[src/rtl/cpu_control_unit.sv]
// Multi-cycle sequencer for a 16-bit accumulator CPU: fetch, decode, operand read, execute, store.
// Optional feature: define CU_MULDIV_EN to make opcodes 0x08/0x09 executable memory operations.
module cpu_control_unit (
   input  logic        clk,
   input  logic        rst,
   input  logic        run,
   input  logic [15:0] mem_rdata,
   input  logic        mem_ack,
   input  logic        acc_sign,
   output logic        mem_req,
   output logic        mem_we,
   output logic [7:0]  mem_addr,
   output logic [7:0]  pc,
   output logic [7:0]  fn,
   output logic        c7,
   output logic        c14,
   output logic        acc_we,
   output logic        halted,
   output logic        illegal,
   output logic [2:0]  o_dbg_state
);

   typedef enum logic [2:0] {
      S_IDLE, S_FETCH, S_DECODE, S_READ, S_EXEC, S_STORE, S_HALT
   } state_t;

   state_t      r_state;
   logic [15:0] r_ir;
   logic [7:0]  r_pc;
   logic        r_mem_req;
   logic        r_mem_we;
   logic [7:0]  r_mem_addr;
   logic [7:0]  r_fn;
   logic        r_c7;
   logic        r_c14;
   logic        r_acc_we;
   logic        r_halted;
   logic        r_illegal;

   logic [7:0]  w_op;
   logic [7:0]  w_x;
   logic        w_is_read;
   logic        w_hs;

   assign w_op = r_ir[15:8];
   assign w_x  = r_ir[7:0];
   // Memory handshake: mem_req/mem_we/mem_addr hold until mem_ack is sampled with mem_req high;
   // mem_req is low the cycle after, and mem_ack seen while mem_req is low is ignored.
   assign w_hs = r_mem_req & mem_ack;

   always_comb begin
      w_is_read = 1'b0;
      case (w_op)
         8'h02, 8'h03, 8'h04, 8'h0A, 8'h0B, 8'h0C: w_is_read = 1'b1;
`ifdef CU_MULDIV_EN
         8'h08, 8'h09:                             w_is_read = 1'b1;
`endif
         default:                                  w_is_read = 1'b0;
      endcase
   end

   always_ff @(posedge clk or posedge rst) begin
      if (rst) begin
         r_state    <= S_IDLE;
         r_ir       <= 16'h0000;
         r_pc       <= 8'h00;
         r_mem_req  <= 1'b0;
         r_mem_we   <= 1'b0;
         r_mem_addr <= 8'h00;
         r_fn       <= 8'h00;
         r_c7       <= 1'b0;
         r_c14      <= 1'b0;
         r_acc_we   <= 1'b0;
         r_halted   <= 1'b0;
         r_illegal  <= 1'b0;
      end else begin
         r_fn     <= 8'h00;
         r_c7     <= 1'b0;
         r_c14    <= 1'b0;
         r_acc_we <= 1'b0;
         case (r_state)
            S_IDLE: begin
               if (run) begin
                  r_state    <= S_FETCH;
                  r_mem_req  <= 1'b1;
                  r_mem_we   <= 1'b0;
                  r_mem_addr <= r_pc;
               end
            end
            S_FETCH: begin
               if (w_hs) begin
                  r_ir      <= mem_rdata;
                  r_pc      <= r_pc + 8'd1;
                  r_mem_req <= 1'b0;
                  r_state   <= S_DECODE;
               end else begin
                  // Also raises the request after the idle cycle that follows a store.
                  r_mem_req  <= 1'b1;
                  r_mem_we   <= 1'b0;
                  r_mem_addr <= r_pc;
               end
            end
            S_DECODE: begin
               if (w_is_read) begin
                  r_state    <= S_READ;
                  r_mem_req  <= 1'b1;
                  r_mem_we   <= 1'b0;
                  r_mem_addr <= w_x;
               end else begin
                  case (w_op)
                     8'h0D, 8'h0E, 8'h0F: begin
                        r_state  <= S_EXEC;
                        r_fn     <= w_op;
                        r_c14    <= 1'b1;
                        r_acc_we <= 1'b1;
                     end
                     8'h01: begin
                        r_state    <= S_STORE;
                        r_mem_req  <= 1'b1;
                        r_mem_we   <= 1'b1;
                        r_mem_addr <= w_x;
                     end
                     8'h05: begin
                        r_state   <= S_FETCH;
                        r_mem_req <= 1'b1;
                        r_mem_we  <= 1'b0;
                        if (!acc_sign) begin
                           r_pc       <= w_x;
                           r_mem_addr <= w_x;
                        end else begin
                           r_mem_addr <= r_pc;
                        end
                     end
                     8'h06: begin
                        r_state    <= S_FETCH;
                        r_mem_req  <= 1'b1;
                        r_mem_we   <= 1'b0;
                        r_pc       <= w_x;
                        r_mem_addr <= w_x;
                     end
                     8'h07: begin
                        r_state  <= S_HALT;
                        r_halted <= 1'b1;
                     end
                     default: begin
                        r_state   <= S_HALT;
                        r_halted  <= 1'b1;
                        r_illegal <= 1'b1;
                     end
                  endcase
               end
            end
            S_READ: begin
               if (w_hs) begin
                  r_mem_req <= 1'b0;
                  r_state   <= S_EXEC;
                  r_fn      <= w_op;
                  r_c7      <= (w_op == 8'h02) || (w_op == 8'h0C);
                  r_acc_we  <= 1'b1;
               end
            end
            S_EXEC: begin
               r_state    <= S_FETCH;
               r_mem_req  <= 1'b1;
               r_mem_we   <= 1'b0;
               r_mem_addr <= r_pc;
            end
            S_STORE: begin
               if (w_hs) begin
                  r_mem_req <= 1'b0;
                  r_mem_we  <= 1'b0;
                  r_state   <= S_FETCH;
               end
            end
            S_HALT: begin
               r_halted <= 1'b1;
            end
            default: r_state <= S_IDLE;
         endcase
      end
   end

   assign mem_req     = r_mem_req;
   assign mem_we      = r_mem_we;
   assign mem_addr    = r_mem_addr;
   assign pc          = r_pc;
   assign fn          = r_fn;
   assign c7          = r_c7;
   assign c14         = r_c14;
   assign acc_we      = r_acc_we;
   assign halted      = r_halted;
   assign illegal     = r_illegal;
   assign o_dbg_state = r_state;

endmodule

[config.mk]
export PLATFORM = asap7
export DESIGN_NAME = cpu_control_unit
export DESIGN_NICKNAME = d
export VERILOG_FILES = /design/src/rtl/cpu_control_unit.sv
export SDC_FILE = /design/constraint.sdc
export NUM_CORES = 1
export LEC_CHECK = 0
export BUFFER_PORTS_ARGS = -buffer_cell BUFx2_ASAP7_75t_R
export CAP_MARGIN = 20
export CORE_ASPECT_RATIO = 1.75
export CORE_MARGIN = 2
export CORE_UTILIZATION = 57
export CORNER = WC
export CTS_CLUSTER_DIAMETER = 25
export DETAILED_ROUTE_END_ITERATION = 7
export PLACE_DENSITY_LB_ADDON = 0.05
export SLEW_MARGIN = 15
export SYNTH_ARGS = -nofsm -noshare
export SYNTH_HDL_FRONTEND = slang
export SYNTH_SLANG_ARGS = --single-unit
[constraint.sdc]
# times in ps, capacitances in fF
create_clock -name clk -period 580 [get_ports clk]
set_clock_uncertainty 10 [all_clocks]
set_input_delay 29 -clock clk [delete_from_list [all_inputs] [get_ports clk]]
set_output_delay 29 -clock clk [all_outputs]
set_load 1 [all_outputs]
Yosys cells after proc, flatten, opt, wreduce, memory -nomap -nowiden

Cells that the tools add are included.

Flip-flop bits (word level): 50
Bits of input ports: 21
Output and inout port bits: 34

Mux-type cells: 43
Add/sub/neg operators: 1
Reduce and logical (&&, ||, !) cells: 23
Bitwise gates (word level): 4
Equality and inequality tests: 31

Operators with widths:

| operator                                       | number |
|---|---|
| two-way mux 8 bit                              | 9 |
| case mux 8 bit (2 select lines)                | 4 |
| == test 8 x 4 -> 1 bit (second input constant) | 6 |
| == test 8 x 3 -> 1 bit (second input constant) | 4 |
| case mux 8 bit (4 select lines)                | 1 |
| case mux 3 bit (7 select lines)                | 1 |
| two-way mux 1 bit                              | 17 |
| == test 8 x 2 -> 1 bit (second input constant) | 2 |
| two-way mux 3 bit                              | 5 |
| inequality test 2 bit (second input constant)  | 7 |
| AND reduction 4 bit                            | 3 |
| OR reduction 6 bit                             | 2 |
| case mux 1 bit (5 select lines)                | 2 |
| AND reduction 5 bit                            | 2 |
| nonzero test 5 bit                             | 2 |
| == test 3 bit (second input constant)          | 3 |
| case mux 3 bit (3 select lines)                | 1 |
| adder 8 x 1 -> 8 bit (second input constant)   | 1 |
| == test 8 x 1 -> 1 bit (second input constant) | 1 |
| OR reduction 7 bit                             | 1 |
| == test 3 x 2 -> 1 bit (second input constant) | 2 |
| case mux 1 bit (2 select lines)                | 3 |
| AND reduction 3 bit                            | 2 |
| OR reduction 2 bit                             | 3 |
| 14 further kinds                               | 18 |

Longest topological paths before layout

Gate-level depths: netlist of run 1.

Depth after elaboration: 5
Gate-level depth with buffers: 9

Least setup slack after synthesis of run 1

Ideal clock, no wire load.

Kind: register to register
Start: reg r_ir[15]
End: reg r_pc[5] (netlist: pc[5])
Setup slack: 143.0 ps
Data required time: 535.8 ps
Stages on the path, launching flop included: 8
Path buffers: 1
Setup time: 34.2 ps
Period minus slack after synthesis: 437.0 ps
Data arrival time: 392.8 ps
Cell sequence: DFFASRHQNx1 AND4x2 AND5x2 OR2x2 BUFx6f OA21x2 AO32x1 AO22x2

Longest elaborated chain between the ends: 5
Elaborated cells between the ends (all ways): 16
Classes of those cells: 10 x eq/ne; 4 x mux; 2 x reduce/logical

Ends and longest elaborated chain:

| item                                                 | line | text |
|---|---|---|
| start, declared                                      | 28   | `logic [15:0] r_ir;` |
| start signal, assigned                               | 92   | `r_ir <= mem_rdata;` |
| == test 8 x 2 -> 1 bit, or another cell as far along | 53   | `case (w_op)` |
| OR reduction 6 bit                                   | 53   |  |
| two-way mux 1 bit                                    | 53   |  |
| inequality test 2 bit (no line)                      | -    |  |
| AND reduction 4 bit (no line)                        | -    |  |
| end signal, assigned                                 | 93   | `r_pc <= r_pc + 8'd1;` |
| end signal, assigned                                 | 128  | `r_pc <= w_x;` |
| end signal, assigned                                 | 138  | `r_pc <= w_x;` |
| end, declared                                        | 29   | `logic [7:0] r_pc;` |

Parallel ways exist; a longest one is shown, timed or not. The select of a mux whose other input is x is not followed.
A chain may end at the register's enable or synchronous reset.

Worst setup path in the final report of run 1

Start: reg r_state[0] (netlist: o_dbg_state[0])
End: reg r_pc[1] (netlist: pc[1])

Longest elaborated chain between the ends: 3
Elaborated cells between the ends (all ways): 8
Classes of those cells: 5 x eq/ne; 1 x mux; 2 x reduce/logical

Ends and longest elaborated chain:

| item                                                                    | line | text |
|---|---|---|
| start, declared                                                         | 27   | `state_t r_state;` |
| start signal, assigned                                                  | 64   | `r_state <= S_IDLE;` |
| start signal, assigned                                                  | 84   | `r_state <= S_FETCH;` |
| start signal, assigned                                                  | 95   | `r_state <= S_DECODE;` |
| == test 3 x 2 -> 1 bit / == test 3 x 1 -> 1 bit (equally long branches) | 81   | `case (r_state)` |
| inequality test 3 x 2 -> 1 bit (no line), or another cell as far along  | -    |  |
| AND reduction 4 bit (no line)                                           | -    |  |

Parallel ways exist; a longest one is shown, timed or not.

==> summary.txt, run 1 <==
Floorplan
  – # rows: 42
  – Initial cell density of the core: 58.9%
  – Total Die Area: 164 um^2
  – Core Area: between 70 and 80 um^2
  – Die Span Y: about 16 um
  – Top-Level Pins: 55
  – Die W: 10.6 um

Power and ir drop
  – PD cells: 7820 nW/um^2
  – Seq pwr share: 36.0%
  – VDD IR max: 2.44 mV
  – Pint: around 0.25 mW
  – Net Switching: 0.168 mW
  – Switching Fraction: 40.1%
  – Pleak: 509 nW
  – Clock power share: 10.9%
  – Combinational fraction of design power: 53.1%
  – Pwr Total: approximately 0.42 mW

Critical path
  – CP arrival: 545 ps
  – Crit path cell chain: AND2x2 -> AND2x2 -> AO21x1 -> OA211x2 -> NOR2x1
  – Slowest CP cell: DFFASRHQNx1
  – Data required, critical path: 629 ps
  – Crit-path max cell delay: 150 ps
  – WS Path Type: reg2reg
  – CP startpoint kind: flop
  – WP buf/inv: 0
  – Setup crit end kind: flop
  – Most used cell, CP: AND2x2
  – Delay-heaviest family, CP: compound AO/OA/AOI/OAI gates
  – Max FO, Critical Path: 19

Global routing
  – M3 Resource Use GR: 17.6%
  – Vias in the first global route: 3,080
  – Busiest grt layer: M3
  – First-pass GRT wire length: 1.49 mm
  – GRT M2 Usage: 11.3%
  – GRT overflow: 0
  – M4 Track Usage GR: 2.10%
  – Global Route Usage Sum: 7.07%
  – Pin count of the biggest net entering global routing: 34

Routing
  – DRC: 0
  – Iteration-0 DRC Markers: 97
  – Routed wire length: approximately 940 um
  – Vias: approximately 3,200
  – DRT Pass-1 Iters: 3
  – Routed vias/inst: 6.05
  – Routed len/inst: ~1.8 um
  – Antenna viol nets, final: 0

Timing
  – RSZ-0062 raised after global routing: no
  – Worst slew pin tran: 222 ps
  – Setup violators final: 0
  – Achievable Freq: approximately 2000 MHz
  – Period Utilization, post-route: 85.5%
  – WHS: 9.48 ps
  – Setup TNS: 0 ps
  – Max-slew violation count: 0
  – Final-report hold violation count: 0
  – Tmin final: 496 ps
  – Relative slew margins: 30.6%

CTS
  – CTS sink count: 50
  – CTS Buffer Depth: 2
  – CTS H-tree depth: 2
  – Postcts setup bufs: 0
  – CTS Hold Bufs: 29
  – Clock slew at reported path FFs: between 40 and 50 ps
  – Cts repair resizes: 0
  – Root Buffer: BUFx4
  – Skew-Pair Late Insertion Delay: between 80 and 90 ps
  – CTS tree: built
  – Num CTS Buffers: 5

Status
  – Status: complete, no violations

Finish
  – Nets: between 400 and 500
  – Syn-to-layout area delta: 23.6%
  – Share of layout cells above drive strength 1: 40.5%
  – ANT cells: 0

Place
  – Gpl congestion: 0.549
  – Port Buffers: 54
  – DP HPWL: 722 um

Min path
  – Worst Hold Class: in2reg

Synth
  – Mapped Area: 43.3 um^2
  – Mapped Avg Cell Area: 0.140 um^2
  – Area leader, netlist: DFFASRHQNx1
  – Share of the synthesized area in the top cell type: 43.8%
  – Yosys warns: 1
  – Synth cell types: 39
  – Yosys reg bits: 50
  – Synth Flop Type: DFFASRHQNx1
  – Cells after Synth: 310
  – Post-synthesis sequential area ratio: 43.8%
  – Post-synthesis async set-or-reset flop share: between 90% and 100%
  – Largest cells by area after synthesis: DFFASRHQNx1 (44%), AO21x1 (5.5%), OA21x2 (5.4%), NAND2x1 (4.7%), INVx1 (4.1%)

Flow run
  – Max-cap violations: 0
[layout make-up]
type / instances / area, um^2
clock buffers: 6 / 0.685
clock inverters: 2 / 0.204
fillers: 390 / 20.0
inverters: 48 / 2.22
multi-input cells: 191 / 20.0
flip-flops and latches: 50 / 19.0
well taps: 84 / 2.45
tie cells: 50 / 2.19
repair buffers: 93 / 6.81
[path summary, 6_finish.rpt]
| path | depth (start not counted) | slack, ps | endpoint | startpoint |
|---|---|---|---|---|
| worst max register to register | 5 | 84 | pc[1] | o_dbg_state[0] |
| worst min-delay path | 4 | 9 | r_ir[11] | mem_rdata[11] |
| worst max-delay path | 5 | 84 | pc[1] | o_dbg_state[0] |
| min in group asynchronous | 3 | 10 | r_ir[14] | rst |
| worst min register to register | 1 | 82 | fn[3] | r_ir[11] |
| max in group asynchronous | 4 | 380 | r_ir[10] | rst |
[synth_stat cells (all sizes together), types with 5 or more instances]
library cell  count
OR2               9
OR3              12
OR4               5
AOI21             5
BUF              20
OA21             23
AND2             19
NAND2            23
AND3             11
AOI211            8
DFFASRHQN        50
AND4              5
INV              48
NOR2             14
AO21             27
OA211             5
[power groups by stage]
stage,clock (mW),sequential [mW],combinational (mW)
final,0.0454,0.151,0.222
after global routing,0.0488,0.153,0.233
after CTS,0.0462,0.151,0.223
after detailed placement,0,0.153,0.219
after global placement,0,0.153,0.218
after floorplan,0,0.140,0.202
[flip-flops by register name (all words and copies together), names as in the netlist]
signal and flops:
acc_we 1, c14 1, c7 1, fn 8
halted 1, illegal 1, mem_addr 8, mem_req 1
mem_we 1, o_dbg_state 3, pc 8, r_ir 16
[tightest hold or removal path: cells and delay by family]
family | cells | cell delay [ps]
compound gates | 1 | 24
buf+inv | 2 | 49
simple gates | 1 | 33
[placed cells by master (no fill, tap or decap), types with 3 or more instances in the layout]
| cell type | instances |
|---|---|
| BUFx2 | 91 |
| DFFASRHQNx1 | 50 |
| TIEHIx1 | 50 |
| INVx1 | 40 |
| AO21x1 | 27 |
| OA21x2 | 23 |
| NAND2x1 | 23 |
| AND2x2 | 19 |
| NOR2x1 | 14 |
| OR3x1 | 12 |
| AND3x1 | 11 |
| OR2x2 | 9 |
| INVx2 | 8 |
| AOI211x1 | 8 |
| OR4x1 | 5 |
| AOI21x1 | 5 |
| OA211x2 | 5 |
| BUFx4 | 5 |
| AO32x1 | 4 |
| AND4x2 | 3 |
| AOI22x1 | 3 |
| AO221x1 | 3 |
[per-layer routing]
metal | routed length [um] | up-vias | part of all wire [%]
M2 | 269 | 1736 | 29
M5 | 47 | 0 | 5.0
M6 | 0 | 0 | 0
M3 | 559 | 148 | 60
M4 | 62 | 43 | 6.6
M7 | 0 | - | 0
M1 | - | 1245 | -
[per-stage QoR]
step	cell area, um^2	util (%)	worst slack, ps	std cells
floorplan	45.4	-	143	359
global placement	50.5	68.7	99.2	487
detailed placement	50.5	68.7	93.3	487
CTS	53.5	72.8	87.0	524
global route	53.5	72.8	70.8	524
finish	53.5	72.8	84.0	524
[cells by family (layout without fill, tap and decap cells)]
kind of cell              after synthesis  after routing  share of synthesized area (%)
other                                   1             50                          0.101
DFF                                    50             50                           43.8
AOI/OAI and AO/OA                      86             86                           23.2
buffers and inverters                  68            149                           9.94
xor gates and xnor gates                3              3                           1.11
and+or+nand+nor                       102            102                           21.8
(Power assumes the default switching activity.)
==> run 2, diff against run 1 <==
- RECOVER_POWER: default -> 25
==> summary.txt, run 2 (synthesis results as in run 1) <==
Status
  – Status: complete, but fails checks
  – Failing checks: max-slew violations

Min path
  – Hold Path Origin: mem_rdata[11]
  – Hold Path Stages: 4 (unchanged)
  – Worst Hold Class: in2reg

Place
  – Placed Instances: 487 (unchanged)
  – Gpl congestion: 0.549 (unchanged)
  – Port Buffers: 54 (unchanged)
  – DP HPWL: 722 um (unchanged)

Routing
  – Antenna viol nets, final: 0 (unchanged)
  – Routed len/inst: 1.79 um (unchanged)
  – M4 wire length: 62 um (unchanged)
  – Routed wire length: 939 um (unchanged)
  – M3 routed WL: 559 um (unchanged)
  – DRC: 0 (unchanged)
  – DRT Pass-1 Iters: 3 (unchanged)
  – WL M2: 269 um (unchanged)
  – Iteration-0 DRC Markers: 97 (unchanged)
  – Vias: 3,172 (unchanged)
  – Routed vias/inst: 6.05 (unchanged)

Timing
  – Worst slew pin tran: 436 ps (+214 ps)
  – WHS: 9.48 ps (unchanged)
  – Relative slew margins: -36.3% (-67 points)
  – Achievable Freq: 2020 MHz (unchanged)
  – Max-slew violation count: 34 (+34)
  – Setup TNS: 0 ps (unchanged)
  – Tmin final: 496 ps (unchanged)
  – Period Utilization, post-route: 85.5% (unchanged)
  – Setup violators final: 0 (unchanged)
  – RSZ-0062 raised after global routing: no
  – Final-report hold violation count: 0 (unchanged)

Finish
  – Non-Filler Instances: 524 (unchanged)
  – FILL cells: 391 (+0.26%)
  – Max reg flops: 16 (unchanged)
  – Commonest non-fill, non-tap cell in the layout: BUFx2
  – Share of layout cells above drive strength 1: 40.2% (-0.23 points)
  – Multi-input logic area: 20.0 um^2 (unchanged)
  – Most frequent cells in the layout: BUFx2 (91), DFFASRHQNx1 (50), TIEHIx1 (50), INVx1 (41), AO21x1 (27)
  – ANT cells: 0 (unchanged)
  – Area occupied by registers: 19.0 um^2 (unchanged)
  – Nets: 460 (unchanged)
  – Largest Register: r_ir
  – Syn-to-layout area delta: 23.6% (about the same)
  – Final core occ: 72.7% (about the same)

Global routing
  – GRT overflow: 0 (unchanged)
  – Pin count of the biggest net entering global routing: 34 (unchanged)
  – Vias in the first global route: 3,080 (unchanged)
  – First-pass GRT wire length: 1.49 mm (unchanged)
  – Global Route Usage Sum: 7.07% (unchanged)

CTS
  – CTS H-tree depth: 2 (unchanged)
  – Clock slew at reported path FFs: 45 ps (about the same)
  – Postcts setup bufs: 0 (unchanged)
  – Skew-Pair Late Insertion Delay: 86 ps (about the same)
  – CTS sink count: 50 (unchanged)
  – Root Buffer: BUFx4
  – Num CTS Buffers: 5 (unchanged)
  – CTS Buffer Depth: 2 (unchanged)
  – CTS tree: built

Power and ir drop
  – Pleak: 508 nW (about the same)
  – Pwr Total: 0.418 mW (about the same)
  – PD cells: 7820 nW/um^2 (about the same)
  – VDD IR max: 2.44 mV (about the same)

Critical path
  – Data required, critical path: 629 ps (about the same)
  – CP startpoint kind: flop
  – Max FO, Critical Path: 19 (unchanged)
  – CP Launch Point: o_dbg_state[0]
  – CP arrival: 545 ps (about the same)
  – Worst R2R Start: o_dbg_state[0]
  – Setup crit end kind: flop
  – Cells on worst reg2reg path: 5 (unchanged)
  – WS Path Type: reg2reg

Floorplan
  – Initial cell density of the core: 58.9% (unchanged)
  – # rows: 42 (unchanged)
  – Die Span Y: 15.5 um (unchanged)
  – Core Area: 73.5 um^2 (unchanged)
  – Total Die Area: 164 um^2 (unchanged)
  – Die W: 10.6 um (unchanged)
  – Top-Level Pins: 55 (unchanged)

Flow run
  – Max-cap violations: 0 (unchanged)
run 2: cell count changes in the layout (fill, tap and decap cells not counted):
cell / delta
INVx2: -1
INVx1: +1
run 2: layout make-up:
cell class | count | share of cell area, %
Multi-Input combinational cell | 191 | 37.3
Sequential cell | 50 | 35.5
Timing Repair Buffer | 93 | 12.7
Tap cell | 84 | 4.58
Inverter | 48 | 4.12
Tie cell | 50 | 4.09
Clock buffer | 6 | 1.28
Clock inverter | 2 | 0.382
run 2: through the flow:
step | cell area (um^2) | worst slack (ps)
floorplan | 45.4 | 143
global placement | 50.5 | 99.2
detailed placement | 50.5 | 93.3
CTS | 53.5 | 87.0
global route | 53.5 | 70.8
finish | 53.5 | 84.0
run 2: timing repair:
action	in CTS	in global routing
endpoints found under the hold margin	48	0
hold buffers	29	0
gates resized for setup	0	0
setup endpoints to repair	0	0
run 2: critical path, stage by stage, from the launching register on:
cell	delay [ps]
DFFASRHQNx1	150
AND2x2	62
AND2x2	64
AO21x1	81
OA211x2	81
NOR2x1	18
run 2: metal layers:
| layer | vias up | part of all wire (%) | GRT usage, % |
|---|---|---|---|
| M7 | - | 0 | 0 |
| M6 | 0 | 0 | 0 |
| M5 | 0 | 5.0 | 2.78 |
| M4 | 43 | 6.6 | 2.10 |
| M3 | 148 | 60 | 17.6 |
| M2 | 1736 | 29 | 11.3 |
| M1 | 1245 | - | - |
run 2: path summary, 6_finish.rpt:
path | endpoint | slack (ps)
worst max-delay path | pc[1] | 84
min in group asynchronous | r_ir[14] | 77
worst max register to register | pc[1] | 84
max in group asynchronous | r_ir[10] | 263
worst min register to register | fn[3] | 82
worst min-delay path | r_ir[11] | 9
run 2: power breakdown:
part           internal, mW  switching (mW)
Clock                0.0186          0.0268
Combinational         0.113           0.109
Sequential            0.118          0.0323
Total                 0.250           0.168
==> run 3, diff against run 2 <==
- CORE_ASPECT_RATIO: 1.75 -> default
==> summary.txt, run 3 (synthesis results as in run 1) <==
Status
  – Status: complete, but fails checks
  – Failing checks: max-slew violations

CTS
  – Postcts setup bufs: 0 (unchanged)
  – CTS tree: built
  – Num CTS Buffers: 5 (unchanged)
  – CTS Buffer Depth: 2 (unchanged)
  – Skew-Pair Late Insertion Delay: 86 ps (about the same)
  – Cts repair resizes: 0 (unchanged)
  – CTS sink count: 50 (unchanged)
  – Clock slew at reported path FFs: 70 ps (+25 ps)
  – Root Buffer: BUFx2
  – CTS H-tree depth: 2 (unchanged)
  – CTS Hold Bufs: 30 (+3.4%)

Finish
  – Max reg flops: 16 (unchanged)
  – FILL cells: 395 (+1.0%)
  – ANT cells: 0 (unchanged)
  – Nets: 462 (+0.43%)
  – Syn-to-layout area delta: 21.7%
  – Final core occ: 72.8% (about the same)
  – Commonest non-fill, non-tap cell in the layout: BUFx2
  – Most frequent cells in the layout: BUFx2 (100), DFFASRHQNx1 (50), TIEHIx1 (50), INVx1 (41), AO21x1 (27)
  – Share of layout cells above drive strength 1: 40.5% (+0.27 points)
  – Largest Register: r_ir

Critical path
  – Max FO, Critical Path: 19 (unchanged)
  – CP startpoint kind: flop
  – Crit-path max cell delay: 156 ps (+7 ps)
  – Data required, critical path: 628 ps (about the same)
  – CP Launch Point: o_dbg_state[0]
  – Crit path cell chain: AND2x2 -> AND2x2 -> AO21x1 -> OA211x2 -> NOR2x1
  – Slowest CP cell: DFFASRHQNx1
  – WS Path Type: reg2reg
  – Setup crit end kind: flop
  – Cells on worst reg2reg path: 5 (unchanged)
  – Most used cell, CP: AND2x2
  – Worst R2R Start: o_dbg_state[0]
  – CP arrival: 552 ps (+8 ps)

Routing
  – Vias: 3,229 (+1.8%)
  – Iteration-0 DRC Markers: 137 (+41%)
  – M3 routed WL: 423 um (-24%)
  – Antenna viol nets, final: 0 (unchanged)
  – Routed len/inst: 1.76 um (-1.9%)
  – WL M2: 342 um (+27%)
  – M4 wire length: 83 um (+34%)
  – DRT Pass-1 Iters: 4 (+1)
  – Routed wire length: 886 um (-5.6%)
  – Routed vias/inst: 6.41 (+5.8%)
  – DRC: 0 (unchanged)

Timing
  – RSZ-0062 raised after global routing: no
  – Tmin final: 504 ps (+8.07 ps)
  – Final-report hold violation count: 0 (unchanged)
  – Relative slew margins: -34.7% (+1.6 points)
  – Achievable Freq: 1980 MHz (-1.6%)
  – Setup TNS: 0 ps (unchanged)
  – Worst slew pin tran: 431 ps (-5.04 ps)
  – WHS: 6.73 ps (-2.74 ps)
  – Setup violators final: 0 (unchanged)
  – Max-slew violation count: 35 (+2.9%)
  – Period Utilization, post-route: 86.9% (+1.4 points)

Global routing
  – Pin count of the biggest net entering global routing: 35 (+2.9%)
  – Global Route Usage Sum: 6.73% (-0.33 points)
  – Vias in the first global route: 3,028 (-1.7%)
  – GRT overflow: 0 (unchanged)
  – First-pass GRT wire length: 1.47 mm (-1.5%)

Floorplan
  – Die W: 12.7 um (+20%)
  – Initial cell density of the core: 59.8% (+0.95 points)
  – # rows: 31 (-26%)
  – Core Area: 72.3 um^2 (-1.6%)
  – Total Die Area: 162 um^2 (-1.7%)
  – Top-Level Pins: 55 (unchanged)
  – Die Span Y: 12.7 um (-18%)

Place
  – Port Buffers: 54 (unchanged)
  – DP HPWL: 677 um (-6.2%)
  – Gpl congestion: 0.549 (unchanged)

Power and ir drop
  – VDD IR max: 2.31 mV (-5.3%)
  – PD cells: 7690 nW/um^2 (-1.7%)
  – Clock power share: 8.6% (-2.3 points)
  – Pleak: 503 nW (-1.1%)
  – Net Switching: 0.164 mW (-1.9%)
  – Seq pwr share: 37.8% (+1.7 points)
  – Pint: 0.240 mW (-4.0%)
  – Combinational fraction of design power: 53.6% (+0.5 points)
  – Switching Fraction: 40.6% (+0.51 points)

Min path
  – Hold Path Stages: 4 (unchanged)
  – Hold Path Origin: mem_rdata[4]
  – Worst Hold Class: in2reg

Flow run
  – Max-cap violations: 0 (unchanged)
[run 3: cell count changes in the layout (fill, tap and decap cells not counted)]
cell,previous run,this run
BUFx2,91,100
BUFx3,2,1
BUFx4,5,0
BUFx8,1,0
INVx3,0,1
INVx4,0,1
INVx5,2,0
[run 3: metrics by stage]
stage	total power, mW	cell area (um^2)	std cells	setup WS (ps)
after floorplan	0.342	45.4	359	143
after global placement	0.367	49.7	463	98.5
after detailed placement	0.370	49.7	463	94.2
after CTS	0.406	52.4	501	81.1
after global routing	0.424	52.6	504	64.5
final	0.405	52.6	504	75.9
[run 3: power groups by stage]
stage                     Combinational [mW]  Clock (mW)  Sequential (mW)
after CTS                              0.218      0.0355            0.152
final                                  0.217      0.0346            0.153
after floorplan                        0.202           0            0.140
after global placement                 0.213           0            0.155
after global routing                   0.230      0.0378            0.156
after detailed placement               0.215           0            0.155
[run 3: metal layers]
metal  part of all wire (%)  track usage (%)
M2                       39             15.5
M3                       48             13.4
M4                      9.4             1.77
M5                      4.1             2.14
M6                        0                0
M7                        0                0
[run 3: final cells by class]
| class | count | area, um^2 | area share, % |
|---|---|---|---|
| Inverter | 48 | 2.20 | 4.18 |
| Tap cell | 62 | 1.81 | 3.43 |
| Sequential cell | 50 | 19.0 | 36.0 |
| Clock buffer | 6 | 0.437 | 0.831 |
| Multi-Input combinational cell | 191 | 20.0 | 37.9 |
| Tie cell | 50 | 2.19 | 4.15 |
| Clock inverter | 2 | 0.160 | 0.305 |
| Timing Repair Buffer | 95 | 6.94 | 13.2 |
[run 3: path summary, 6_finish.rpt]
path | to | slack, ps
max | pc[1] | 76
min | r_ir[4] | 7
max reg2reg | pc[1] | 76
min reg2reg | fn[6] | 78
max in group asynchronous | illegal | 268
min in group asynchronous | mem_addr[3] | 65
[run 3: worst max-delay path, delay by kind of cell, from the launching register on]
kind | cells | cell delay, ps
compound gates | 2 | 160
flops | 1 | 156
simple gates | 3 | 146
